File: config.mk
export PLATFORM = asap7
export DESIGN_NAME = oled_frame_writer_flat
export DESIGN_NICKNAME = d
export VERILOG_FILES = /design/src/rtl/oled_pkg.sv /design/src/rtl/oled_frame_writer_if.sv /design/src/rtl/oled_pattern_gen.sv /design/src/rtl/oled_frame_writer.sv /design/src/flat_wrapper.sv
export SDC_FILE = /design/constraint.sdc
export NUM_CORES = 1
export LEC_CHECK = 0
export ABC_AREA = 1
export BUFFER_PORTS_ARGS = -buffer_cell BUFx4_ASAP7_75t_R
export CORE_MARGIN = 1.2
export CORE_UTILIZATION = 45
export CORNER = TC
export CTS_CLUSTER_DIAMETER = 50
export DETAILED_ROUTE_END_ITERATION = 10
export GPL_TIMING_DRIVEN = 0
export PLACE_DENSITY_LB_ADDON = 0.3
export SYNTH_ARGS = -nofsm -noshare
export SYNTH_HDL_FRONTEND = slang
export SYNTH_HIERARCHICAL = 1
export SYNTH_MINIMUM_KEEP_SIZE = 0
export SYNTH_SLANG_ARGS = --single-unit
export TNS_END_PERCENT = 30
File: constraint.sdc
# times in ps, capacitances in fF
create_clock -name clk -period 350 [get_ports clk]
set_clock_uncertainty 5 [all_clocks]
set_input_delay 87.5 -clock clk [delete_from_list [all_inputs] [get_ports clk]]
set_output_delay 87.5 -clock clk [all_outputs]
set_load 10 [all_outputs]
File: src/rtl/oled_pkg.sv
// Shared types and default geometry for the OLED frame writer and the oled_controller it feeds.
package oled_pkg;
  typedef enum logic [1:0] {IDLE, WRITE, GAP} state_e;
  typedef enum logic [1:0] {PAT_OFF = 2'd0, PAT_ON = 2'd1, PAT_CHECK = 2'd2, PAT_RAMP = 2'd3} pat_e;
  localparam int OLED_COLS  = 128;
  localparam int OLED_PAGES = 4;
endpackage

File: src/rtl/oled_frame_writer_if.sv
// Byte-push link into the controller input buffer: producer drives data/valid, controller drives full.
interface oled_frame_writer_if;
  logic [7:0] data_out;
  logic       write_enable;
  logic       buffer_full;
  modport master (output data_out, output write_enable, input buffer_full);
  modport slave  (input data_out, input write_enable, output buffer_full);
endinterface

File: src/rtl/oled_pattern_gen.sv
// Combinational test-pattern source: (pattern, page, column, scroll offset) -> pixel byte.
module oled_pattern_gen
  import oled_pkg::*;
(
  input  pat_e       pat_i,
  input  logic       page_odd_i,
  input  logic [7:0] col_i,
  input  logic [7:0] offset_i,
  output logic [7:0] pix_o
);
  logic [7:0] c;

  always_comb begin
    c     = col_i + offset_i;
    pix_o = 8'h00;
    case (pat_i)
      PAT_OFF:   pix_o = 8'h00;
      PAT_ON:    pix_o = 8'hFF;
      // 8x8 checkerboard: 8-column bands toggled on alternate pages
      PAT_CHECK: pix_o = (c[3] ^ page_odd_i) ? 8'hFF : 8'h00;
      PAT_RAMP:  pix_o = c;
      default:   pix_o = 8'h00;
    endcase
  end
endmodule

File: src/rtl/oled_frame_writer.sv
// Streams page-major frames of pattern bytes into the controller buffer, with an idle gap between frames.
module oled_frame_writer
  import oled_pkg::*;
#(
  parameter int COLS       = OLED_COLS,
  parameter int PAGES      = OLED_PAGES,
  parameter int GAP_CYCLES = 1024
) (
  input  logic                       clk,
  input  logic                       reset,
  input  logic                       enable,
  input  logic [1:0]                 pattern_sel,
  oled_frame_writer_if.master        wr,
  output logic                       busy,
  output logic                       frame_done
);
  localparam int CW = (COLS > 1) ? $clog2(COLS) : 1;
  localparam int PW = (PAGES > 1) ? $clog2(PAGES) : 1;
  localparam int GW = (GAP_CYCLES > 1) ? $clog2(GAP_CYCLES) : 1;

  state_e        state_q;
  logic [CW-1:0] col_q;
  logic [PW-1:0] page_q;
  logic [7:0]    offset_q;
  pat_e          pat_q;
  logic [GW-1:0] gap_q;
  logic          done_q;
  logic [7:0]    pix;

  oled_pattern_gen u_gen (
    .pat_i      (pat_q),
    .page_odd_i (page_q[0]),
    .col_i      (8'(col_q)),
    .offset_i   (offset_q),
    .pix_o      (pix)
  );

  // Outputs decode registered state only, so buffer_full never reaches them combinationally.
  assign wr.write_enable = (state_q == WRITE);
  assign wr.data_out     = (state_q == WRITE) ? pix : 8'h00;
  assign busy            = (state_q != IDLE);
  assign frame_done      = done_q;

  always_ff @(posedge clk) begin
    if (reset) begin
      state_q  <= IDLE;
      col_q    <= '0;
      page_q   <= '0;
      offset_q <= '0;
      pat_q    <= PAT_OFF;
      gap_q    <= '0;
      done_q   <= 1'b0;
    end else begin
      done_q <= 1'b0;
      case (state_q)
        IDLE: if (enable) begin
          pat_q   <= pat_e'(pattern_sel);
          col_q   <= '0;
          page_q  <= '0;
          state_q <= WRITE;
        end
        WRITE: if (!wr.buffer_full) begin
          if (col_q == CW'(COLS - 1)) begin
            col_q <= '0;
            if (page_q == PW'(PAGES - 1)) begin
              page_q   <= '0;
              gap_q    <= '0;
              offset_q <= offset_q + 8'd1;
              done_q   <= 1'b1;
              state_q  <= GAP;
            end else begin
              page_q <= page_q + PW'(1);
            end
          end else begin
            col_q <= col_q + CW'(1);
          end
        end
        GAP: begin
          gap_q <= gap_q + GW'(1);
          if (gap_q == GW'(GAP_CYCLES - 1)) begin
            if (enable) begin
              pat_q   <= pat_e'(pattern_sel);
              col_q   <= '0;
              page_q  <= '0;
              state_q <= WRITE;
            end else begin
              state_q <= IDLE;
            end
          end
        end
        default: state_q <= IDLE;
      endcase
    end
  end
endmodule
File: src/flat_wrapper.sv
// flat-port wrapper written by rule: the top's interface ports become plain ports
module oled_frame_writer_flat import oled_pkg::*;
#(
  parameter int COLS       = OLED_COLS,
  parameter int PAGES      = OLED_PAGES,
  parameter int GAP_CYCLES = 1024
)
  (clk, reset, enable, pattern_sel, busy, frame_done, wr_data_out, wr_write_enable, wr_buffer_full);
  oled_frame_writer_if wr_i ();
  input  logic clk;
  input  logic reset;
  input  logic enable;
  input  logic [1:0] pattern_sel;
  output logic busy;
  output logic frame_done;
  output wire logic [$bits(wr_i.data_out)-1:0] wr_data_out;
  output wire logic [$bits(wr_i.write_enable)-1:0] wr_write_enable;
  input wire logic [$bits(wr_i.buffer_full)-1:0] wr_buffer_full;
  assign wr_data_out = wr_i.data_out;
  assign wr_write_enable = wr_i.write_enable;
  assign wr_i.buffer_full = wr_buffer_full;
  oled_frame_writer #(.COLS(COLS), .PAGES(PAGES), .GAP_CYCLES(GAP_CYCLES)) u_core (.clk(clk), .reset(reset), .enable(enable), .pattern_sel(pattern_sel), .wr(wr_i), .busy(busy), .frame_done(frame_done));
endmodule
* Word-level counts from Yosys, hierarchy flattened
Index checks and enable logic that the tools add are counted.
Cells by class: add/subtract/negate cells 5, equal/unequal tests 13, mux-type cells 29, bitwise operators 4, reduce and logical (&&, ||, !) cells 13
Operators with widths (count):
- 8-bit case mux with 4 select lines | 1
- 10-bit 2-to-1 mux | 3
- 7-bit 2-to-1 mux | 4
- 2-bit 2-to-1 mux | 12
- 7-bit case mux with 3 select lines | 1
- 10-bit case mux with 2 select lines | 1
- 8-bit 2-to-1 mux | 2
- 2-bit case mux with 3 select lines | 2
- 4-bit AND reduction | 3
- 10-bit by 1-bit adder with 10-bit output (second input constant) | 1
- 10-bit == test (second input constant) | 1
- 7-bit by 8-bit adder with 8-bit output | 1
- 8-bit by 1-bit adder with 8-bit output (second input constant) | 1
- 2-bit == test (second input constant) | 4
- 7-bit by 1-bit adder with 7-bit output (second input constant) | 1
- 7-bit == test (second input constant) | 1
- 2-bit by 1-bit inequality test with 1-bit output (second input constant) | 3
- 2-bit nonzero test | 3
- 5-bit AND reduction | 1
- 2-bit by 1-bit == test with 1-bit output (second input constant) | 2
- 2-bit logical NOT | 2
- 2-bit inequality test (second input constant) | 2
- 2-bit case mux with 2 select lines | 1
- 4-bit OR reduction | 1
- other kinds (7) | 10
Word-level totals: register bits 32, input port bits 6, output and inout port bits 11, word-level logic and storage cells 71

* Longest topological paths before layout
Gate-level depths: netlist of the first run.
word-level depth 5, depth in mapped cells 11

* By module
Netlist of the first run, hierarchy kept.
Modules (own cells, without submodules):
- oled_frame_writer | times used 1, cells an instance 239, area an instance 29.204 um2
- oled_pattern_gen | times used 1, cells an instance 96, area an instance 11.402 um2

* Worst setup path before layout of the first run
OpenSTA, ideal clock, no wires.
path kind register to output, start register u_core.col_q[0], end output wr_data_out[6], arrival 327.7 ps, data required time 257.5 ps, path slack -70.2 ps, cell stages (with the launch flop) 12, path buffers 0, cells stage by stage DFFHQNx1 > INVx2 > NAND2x2 > INVx1 > FAx1 > NOR3x1 > OAI21x1 > INVx1 > NAND2x1 > NAND2x1 > NAND3x2 > AND3x1
Between the ends: word-level cells in the longest chain between the ends 5
Ends and longest elaborated chain:
- from (decl) | RTL line oled_frame_writer.sv:22 | logic [CW-1:0] col_q;
- from (signal assigned) | RTL line oled_frame_writer.sv:75 | col_q <= col_q + CW'(1);
- 7-bit by 8-bit adder with 8-bit output * | RTL line oled_pattern_gen.sv:14 | c = col_i + offset_i;
- 1-bit bitwise XOR | RTL line oled_pattern_gen.sv:20 | PAT_CHECK: pix_o = (c[3] ^ page_odd_i) ? 8'hFF : 8'h00;
- 8-bit 2-to-1 mux | RTL line oled_pattern_gen.sv:20
- 8-bit case mux with 4 select lines * | RTL line oled_pattern_gen.sv:16 | case (pat_i)
- named net u_core.pix[6] | RTL line oled_frame_writer.sv:28 | logic [7:0] pix;
- 8-bit 2-to-1 mux * | RTL line oled_frame_writer.sv:40 | assign wr.data_out = (state_q == WRITE) ? pix : 8'h00;
- to (decl) | RTL line flat_wrapper.sv:16 | output wire logic [$bits(wr_i.data_out)-1:0] wr_data_out;
Mark *: on every way through the listed nets, which the timed path passes. The rest lies on a longest branch.

* Final worst setup path of the first run
start register u_core.offset_q[0], end output wr_data_out[4]
Between the ends: word-level cells in the longest chain between the ends 5
Ends and longest elaborated chain:
- from (decl) | RTL line oled_frame_writer.sv:24 | logic [7:0] offset_q;
- from (signal assigned) | RTL line oled_frame_writer.sv:68 | offset_q <= offset_q + 8'd1;
- 7-bit by 8-bit adder with 8-bit output * | RTL line oled_pattern_gen.sv:14
- 1-bit bitwise XOR | RTL line oled_pattern_gen.sv:20
- 8-bit 2-to-1 mux | RTL line oled_pattern_gen.sv:20
- 8-bit case mux with 4 select lines * | RTL line oled_pattern_gen.sv:16
- named net u_core.pix[4] | RTL line oled_frame_writer.sv:28
- 8-bit 2-to-1 mux * | RTL line oled_frame_writer.sv:40
Marked as above.

==> results.yml, run 1 <==
worst_setup_path:
  crit_chain: "INVx2 -> NAND2x2 -> INVx2 -> FAx1 -> NOR2x1 -> OAI21x1 -> AND2x2 -> OAI21x1 -> NAND3x2 -> AND3x4 -> BUFx12f"
  worstPathArrival_ps: 364
  cp.required_ps: 258
  path_max_fanout: 3
  cp-start-kind: "register"
  slowest_stage: "DFFHQNx1"
  path_class: "reg2out"
  critPathMaxStageDelay_ps: 63
  cp-end-kind: "output port"
logic_synthesis:
  synth_compound_area_share_pct: 20.8
  seq_area_frac_synth_pct: 23.0
  synthCells: 335
  syn_nets: 342
  synth_xor_area_share_pct: 3.95
  ys_warn_count: 34
  ys_ff_latch: 32
  synthTopCellsByCount: "45 x INVx1, 42 x NOR2x1, 38 x NAND2x1"
  synth.area.top_cells: "DFFHQNx1 23%, NOR2x1 9.0%, NAND2x1 8.2%"
  yosys.area.top_type: "DFFHQNx1"
  synth.avg_cell_area_um2: 0.121
  syn_area_um2: 40.6
  netlist.area_leader.share_pct: 23.0
  synth.most_common_cell: "INVx1"
  synth-simple-area-share_pct: 42.8
  synthArstFlopShare_pct: 0
  synth_comb_area_leader: "simple AND/OR/NAND/NOR gates"
  yosys.area_share.adder_pct: 0.503
  synthFlopType: "DFFHQNx1"
  synth.distinct_cells: 35
layout:
  drive_gt1_share_pct: 36.9
  fillerInstances: 465
  instances_no_fill: 442
  antenna_cells: 0
  area_growth_pct: 17.8
  fin_nets: 380
  final_core_util_pct: 55.1
route:
  drt_iter0_markers: 30
  wl_per_cell_um: 1.51
  ant_nets: 0
  drc: 0
  wl_m2_um: 280
  m3WireLength_um: 344
  avgViaCountPerCell: 6.10
  dr_wl_m4_um: 27
  routed_wl_um: 667
  vias: 2697
  firstDrtPassIters: 3
sta:
  worstMarginPinSlew_ps: 212
  slew_headroom_pct: 33.8
  max_freq_mhz: 2190
  slew_viol_final: 0
  finalWorstSetupSlack_ps: -106
  holdWs_ps: 46.3
  setup_violations: 8
  rsz0062_at_grt: "true"
  hold_viol_final: 0
  fin_crit_sh_pct: 130
  layout_min_cycle_time_ps: 456
global_routing:
  grt_pass1_vias: 2623
  track_usage_pct: 6.21
  grt.overflow.total: 0
  grt_max_degree: 11
  grt_pass1_wl_mm: 1.15
placement:
  gp_congestion: 0.527
  place_inst: 418
  io_buffers: 15
  dpl.hpwl_um: 527
floorplanning:
  dieHeight_um: 11.9
  die_area_um2: 142
  core_um2: 86.8
  pin_count: 17
  initial_utilization_pct: 46.8
  rows: 34
  fp.dieW_um: 11.9
cts:
  cts_buffers: 5
  cts_root_buffer: "BUFx2"
  htree_levels: 2
  clk_pin_slew_ps: 33
  cts.sinks: 32
  clock_latency_ps: 52
  clk_path_buf_depth: 2
  cts_tree: "built"
pwr:
  p_leak_nw: 47.6
  powerDensity_nw_per_um2: 5360
  finalPower_mw: 0.256
  vdd.ir_drop.worst_v: 0.00168
outcome:
  violations: "setup timing"
  outcome: "finished with violations"
flow_run:
  cap_viol_max_count: 0
hold_path:
  min_path_type: "reg2reg"
sequential cells by signal (all words and copies together) (netlist names):
register           count
u_core/state_q         2
u_core/gap_q          10
u_core/col_q           7
u_core/frame_done      1
u_core/page_q          2
u_core/pat_q           2
u_core/offset_q        8
cells in the final DEF, fill, tap and decap left out, types with 2 or more instances in the layout:
cell,count
NOR2x1,42
NAND2x1,37
INVx1,35
DFFHQNx1,32
AOI21x1,24
AO21x1,17
OAI21x1,17
BUFx3,16
INVx2,15
AND2x2,13
NAND2x2,11
NOR2x2,9
OA21x2,9
NAND3x2,9
BUFx6f,8
XOR2x2,8
BUFx2,7
BUFx4,7
AND3x1,7
OR3x1,7
NAND3x1,6
AND3x2,5
BUFx4f,3
BUFx12f,3
AND3x4,3
NOR3x1,3
AOI211x1,3
AOI22x1,2
XNOR2x2,2
AND2x4,2
where the power goes:
group          switching, mW  internal [mW]
Clock                 0.0390         0.0508
Combinational         0.0331         0.0234
Sequential          0.000956          0.109
worst paths after layout:
path / end / startpoint / cells past startpoint / slack [ps]
max: wr_data_out[4] / u_core/offset_q[0] / 11 / -106
max reg2reg: u_core/gap_q[2] / u_core/col_q[1] / 9 / 61
min: u_core/pat_q[0] / u_core/pat_q[0] / 1 / 46
min reg2reg: u_core/pat_q[0] / u_core/pat_q[0] / 1 / 46
logic make-up after synthesis:
| kind of cell | count (synthesis) |
|---|---|
| and+or+nand+nor | 156 |
| AOI/OAI and AO/OA | 75 |
| buffers and inverters | 60 |
| DFF | 32 |
| xor gates and xnor gates | 10 |
| adders and majority gates | 1 |
| other | 1 |
worst max-delay path, delay by kind of cell (launching register included):
family,cells,cell delay [ps]
fa+ha+maj,1,42
simple gates,5,121
compound gates,2,35
buf+inv,3,48
flops,1,63
through the flow:
stage / setup slack (ps) / TNS, ps / cell area (um2)
5_1_grt: -124 / -877 / 47.8
3_3_place_gp: -74.6 / -510 / 44.6
4_1_cts: -110 / -816 / 46.8
2_1_floorplan: -35.9 / -261 / 41.1
3_5_place_dp: -76.8 / -528 / 44.6
6_report: -106 / -763 / 47.8
layout make-up:
cell class | count | area, um2 | area share (%)
plain buffers | 9 | 1.27 | 2.65
clock buffers | 8 | 0.991 | 2.07
inverters | 51 | 2.48 | 5.18
multi-input cells | 242 | 28.1 | 58.8
flip-flops and latches | 32 | 9.33 | 19.5
well taps | 68 | 1.98 | 4.15
tie cells | 1 | 0.0437 | 0.0915
repair buffers | 31 | 3.63 | 7.59
routing by layer:
layer | global-route usage (%) | vias up | part of all wire [%]
M6 | 0 | 0 | 0
M4 | 1.50 | 16 | 4.0
M5 | 1.34 | 0 | 2.1
M7 | 0 | - | 0
M3 | 12.8 | 64 | 52
M2 | 14.4 | 1484 | 42
M1 | - | 1133 | -
timing repair:
item / in CTS / in global routing
setup endpoints to repair: 8 / 8
setup buffers: 9 / 8
gates resized for setup: 15 / 14
hold buffers: 0 / 0
pin swaps: 5 / 15
No activity file was read; power rests on OpenSTA's default activity.
==> inputs of run 2 (changes only) <==
--- a/config.mk
+++ b/config.mk
@@ -6,7 +6,7 @@
 export NUM_CORES = 1
 export LEC_CHECK = 0
 export ABC_AREA = 1
-export BUFFER_PORTS_ARGS = -buffer_cell BUFx4_ASAP7_75t_R
+export BUFFER_PORTS_ARGS = -buffer_cell BUFx2_ASAP7_75t_R
 export CORE_MARGIN = 1.2
 export CORE_UTILIZATION = 45
 export CORNER = TC
==> results.yml, run 2 (same netlist as run 1, synthesis figures left out) <==
layout:
  fillerInstances: 450
  final_cell_mix: "42 x NOR2x1, 38 x INVx1, 38 x NAND2x1"
  antenna_cells: 0
  drive_gt1_share_pct: 34.8
  largest_register: "u_core/gap_q"
  area_growth_pct: 14.7
  largest_register_ffs: 10
  reg_top3: "u_core/gap_q (10), u_core/offset_q (8), u_core/col_q (7)"
  final_common_cell: "NOR2x1"
  fin_area_um2: 46.6
  fin_nets: 374
route:
  firstDrtPassIters: 2
  drt_iter0_markers: 49
  routed_wl_um: 659
  drc: 0
  avgViaCountPerCell: 6.16
  wl_per_cell_um: 1.51
  vias: 2687
  ant_nets: 0
worst_setup_path:
  timing.rr.end: "u_core/gap_q[8]"
  rr_worst_depth: 9
  slowest_stage: "DFFHQNx1"
  path_max_fanout: 3
  r2r_setup_slack_ps: 61
  worstPathArrival_ps: 366
  crit_chain: "INVx2 -> NAND2x2 -> INVx2 -> FAx1 -> NOR2x1 -> OAI21x1 -> AND2x2 -> OAI21x1 -> NAND3x2 -> AND3x4 -> BUFx12f"
  reg2reg_from: "u_core/col_q[1]"
  path_buf_inv: 3
  critical-path-top-delay-family: "simple AND/OR/NAND/NOR gates"
  cp-end-kind: "output port"
  path_class: "reg2out"
  cp.required_ps: 258
  cp-start-kind: "register"
  critPathMaxStageDelay_ps: 63
cts:
  clk_path_buf_depth: 2
  clk_pin_slew_ps: 34
  htree_levels: 2
  cts.sinks: 32
  cts_tree: "built"
  cts_hold_buf: 0
  cts_root_buffer: "BUFx2"
  clock_latency_ps: 52
  cts_buffers: 5
placement:
  io_buffers: 15
  dpl_cell_area_um2: 44.1
  dpl.hpwl_um: 527
  gp_congestion: 0.518
  place_ws_ps: -80.6
floorplanning:
  pin_count: 17
  dieHeight_um: 11.9
  core_um2: 86.8
  rows: 34
  die_area_um2: 142
  initial_utilization_pct: 46.8
  fp.dieW_um: 11.9
pwr:
  powerDensity_nw_per_um2: 5270
  p_leak_nw: 44.6
  vdd.ir_drop.worst_v: 0.00142
global_routing:
  m2_usage_pct: 14.3
  grt_pass1_vias: 2638
  track_usage_pct: 6.23
  grt.overflow.total: 0
  top_usage_layer: "M2"
  grt_max_degree: 12
  grt_pass1_wl_mm: 1.16
  grt_use_m4_pct: 1.55
  use_m3_pct: 13.0
outcome:
  outcome: "finished with violations"
  violations: "setup timing"
sta:
  fin_tns_setup_ps: -808
  layout_min_cycle_time_ps: 458
  slew_headroom_pct: 34.6
  fin_crit_sh_pct: 131
  slew_viol_final: 0
  max_freq_mhz: 2180
  rsz0062_at_grt: "true"
  setup_violations: 8
  finalWorstSetupSlack_ps: -108
  hold_viol_final: 0
  worstMarginPinSlew_ps: 209
hold_path:
  min_from: "pattern_sel[0]"
  holdPathStages: 3
  hold_end: "u_core/pat_q[0]"
  min_path_type: "in2reg"
flow_run:
  cap_viol_max_count: 0
==> run 2: changes by cell type in the layout (fill, tap and decap cells not counted), sizes merged <==
cell and change:
BUF -7, INV +1
==> run 2: repair_timing <==
| item | CTS | global route |
|---|---|---|
| pin swaps | 7 | 5 |
| setup buffers | 8 | 2 |
| endpoints found under the setup margin | 8 | 8 |
| resized for setup | 22 | 1 |
==> run 2: power breakdown <==
part | internal, mW | leakage, nW | switching, mW | total, mW
clock | 0.0402 | 1.08 | 0.0412 | 0.0814
combinational | 0.0212 | 36.5 | 0.0328 | 0.0541
sequential | 0.109 | 7.03 | 0.000928 | 0.110
==> run 2: layout make-up <==
class / count / area, um2 / area share (%)
Buffer: 9 / 1.30 / 2.79
Clock buffer: 7 / 0.773 / 1.66
Clock inverter: 1 / 0.102 / 0.219
Inverter: 51 / 2.42 / 5.20
Multi-Input combinational cell: 242 / 28.0 / 60.2
Sequential cell: 32 / 9.33 / 20.0
Tap cell: 68 / 1.98 / 4.26
Tie cell: 1 / 0.0437 / 0.0939
Timing Repair Buffer: 25 / 2.58 / 5.54
==> run 2: how the worst max path moves through the flow <==
stage                     cells past startpoint  slack (ps)               start              to
final                                        11        -108  u_core/offset_q[0]  wr_data_out[4]
after global routing                         12        -124  u_core/offset_q[0]  wr_data_out[6]
after CTS                                    12        -111  u_core/offset_q[0]  wr_data_out[6]
after detailed placement                     11         -81  u_core/offset_q[0]  wr_data_out[4]
after global placement                       12         -78  u_core/offset_q[0]  wr_data_out[6]
after floorplan                              10         -36     u_core/col_q[0]  wr_data_out[4]
==> run 2: through the flow <==
stage          util, %  total power [mW]  hold WS, ps  cells
6_report          53.7             0.246         45.9    436
3_3_place_gp      50.9             0.166         47.6    418
2_1_floorplan        -             0.159         46.4    335
4_1_cts           53.5             0.247         44.0    434
3_5_place_dp      50.9             0.166         48.0    418
5_1_grt           53.7             0.252         42.8    436
==> run 2: tightest hold or removal path, cell delays in order <==
cell and delay, ps:
BUFx2 16, OAI21x1 11, AOI21x1 8
==> run 2: routing by layer <==
metal / up-vias / share of wire, % / routed length, um
M4: 19 / 4.9 / 32
M6: 0 / 0 / 0
M3: 66 / 51 / 333
M2: 1480 / 42 / 279
M5: 0 / 2.0 / 13
M1: 1122 / - / -
M7: - / 0 / 0
==> inputs of run 3 (changes only) <==
==> constraint.sdc (replaced) <==
# times in ps, capacitances in fF
create_clock -name clk -period 350 [get_ports clk]
set_clock_uncertainty 5 [all_clocks]
set_input_delay 35 -clock clk [delete_from_list [all_inputs] [get_ports clk]]
set_output_delay 35 -clock clk [all_outputs]
set_load 10 [all_outputs]
==> results.yml, run 3 (same netlist as run 1, synthesis figures left out) <==
outcome:
  outcome: "finished with violations"
  violations: "setup timing"
pwr:
  combPwrFrac_pct: 22.0
  vdd.ir_drop.worst_v: 0.00139
  powerDensity_nw_per_um2: 5290
  p_seq_share_pct: 44.9
  p_clk_share_pct: 33.1
  switching_power_mw: 0.0743
  switching_share_pct: 30.3
  p_leak_nw: 43.9
  p_int_mw: 0.171
global_routing:
  grt_pass1_wl_mm: 1.12
  grt_pass1_vias: 2560
  track_usage_pct: 6.06
  grt_max_degree: 12
  grt.overflow.total: 0
flow_run:
  cap_viol_max_count: 0
sta:
  worstMarginPinSlew_ps: 206
  slew_headroom_pct: 35.6
  finalWorstSetupSlack_ps: -49.3
  setup_violations: 8
  hold_viol_final: 0
  rsz0062_at_grt: "true"
  max_freq_mhz: 2500
  layout_min_cycle_time_ps: 399
  slew_viol_final: 0
  fin_crit_sh_pct: 114
  holdWs_ps: 11.6
floorplanning:
  rows: 34
  pin_count: 17
  dieHeight_um: 11.9
  die_area_um2: 142
  core_um2: 86.8
  fp.dieW_um: 11.9
  initial_utilization_pct: 46.8
layout:
  antenna_cells: 0
  fin_nets: 374
  regArea_um2: 9.33
  fillerInstances: 470
  multiInputGateArea_um2: 27.8
  reg_top3: "u_core/gap_q (10), u_core/offset_q (8), u_core/col_q (7)"
  largest_register_ffs: 10
  largest_register: "u_core/gap_q"
  drive_gt1_share_pct: 33.2
  final_cell_mix: "42 x NOR2x1, 39 x INVx1, 38 x NAND2x1"
  final_common_cell: "NOR2x1"
  area_growth_pct: 14.0
route:
  wl_per_cell_um: 1.48
  ant_nets: 0
  dr_wl_m4_um: 32
  drt_iter0_markers: 21
  m3WireLength_um: 339
  vias: 2618
  avgViaCountPerCell: 6.00
  routed_wl_um: 644
  wl_m2_um: 262
  drc: 0
  firstDrtPassIters: 2
worst_setup_path:
  timing.rr.end: "u_core/gap_q[8]"
  critPathMaxStageDelay_ps: 64
  path_max_fanout: 8
  timing.critical_path.mode_cell: "OAI21x1"
  path_class: "reg2out"
  slowest_stage: "DFFHQNx1"
  worstPathArrival_ps: 359
  cp.required_ps: 310
  r2r_setup_slack_ps: 60
  crit_start: "u_core/offset_q[1]"
  cp-start-kind: "register"
  reg2reg_from: "u_core/col_q[1]"
  crit_chain: "INVx2 -> NAND2x2 -> AND2x4 -> OAI21x1 -> NAND2x1 -> AOI21x1 -> OAI21x1 -> BUFx12f -> NAND3x2 -> AND3x2 -> BUFx4f"
  endpoint: "wr_data_out[7]"
  cp-end-kind: "output port"
  rr_worst_depth: 9
cts:
  clk_path_buf_depth: 2
  cts_root_buffer: "BUFx2"
  cts_tree: "built"
  clock_latency_ps: 53
  cts.sinks: 32
  clk_pin_slew_ps: 35
  cts_buffers: 5
  htree_levels: 2
placement:
  dpl.hpwl_um: 515
  io_buffers: 15
  gp_congestion: 0.532
  place_ws_ps: -36.9
hold_path:
  min_path_type: "in2reg"
==> run 3: cell type report <==
class / count / share of cell area (%)
multi-input combinational: 242 / 59.9
sequential: 32 / 20.2
timing repair buffer: 25 / 5.60
inverter: 51 / 5.23
tap: 68 / 4.28
buffer: 9 / 2.80
clock buffer: 7 / 1.67
clock inverter: 1 / 0.220
tie: 1 / 0.0945
==> run 3: layer usage <==
layer,part of all wire [%],up-vias,track usage [%]
M1,-,1122,-
M2,41,1408,13.8
M3,53,72,12.8
M4,5.0,16,1.41
M5,1.4,0,1.22
M6,0,0,0
M7,0,-,0
==> run 3: critical path: cells and delay by family (launching register included) <==
| family | cells | cell delay (ps) |
|---|---|---|
| compound gates | 3 | 58 |
| simple gates | 5 | 101 |
| buf+inv | 3 | 79 |
| flops | 1 | 64 |
==> run 3: stage by stage <==
stage	TNS [ps]	area [um2]	cells	power (mW)	utilization, %
floorplan	-46.0	40.8	335	0.158	-
global placement	-197	43.8	418	0.165	50.5
detailed placement	-214	43.8	418	0.165	50.5
CTS	-373	46.1	435	0.246	53.2
global route	-479	46.3	436	0.251	53.4
finish	-348	46.3	436	0.245	53.4
==> run 3: timing repair <==
item	4_1_cts	5_1_grt
setup buffers	7	0
cloned	0	0
endpoints found under the setup margin	8	8
pin swaps	11	5
hold endpoints to repair	2	2
hold buffers	2	1
gates resized for setup	28	3
==> run 3: worst min-delay path by stage <==
stage / depth (start not counted) / endpoint / startpoint
after floorplan: 2 / u_core/pat_q[0] / pattern_sel[0]
after global placement: 1 / u_core/pat_q[1] / u_core/pat_q[1]
after detailed placement: 1 / u_core/offset_q[5] / u_core/offset_q[5]
after CTS: 3 / u_core/col_q[5] / reset
after global routing: 4 / u_core/pat_q[0] / pattern_sel[0]
final: 4 / u_core/pat_q[0] / pattern_sel[0]
==> run 3: power groups by stage <==
| stage | Combinational (mW) | Clock [mW] | Sequential (mW) |
|---|---|---|---|
| after global routing | 0.0559 | 0.0855 | 0.110 |
| after floorplan | 0.0432 | 0 | 0.115 |
| after CTS | 0.0537 | 0.0822 | 0.110 |
| after detailed placement | 0.0500 | 0 | 0.115 |
| after global placement | 0.0497 | 0 | 0.115 |
| final | 0.0539 | 0.0811 | 0.110 |
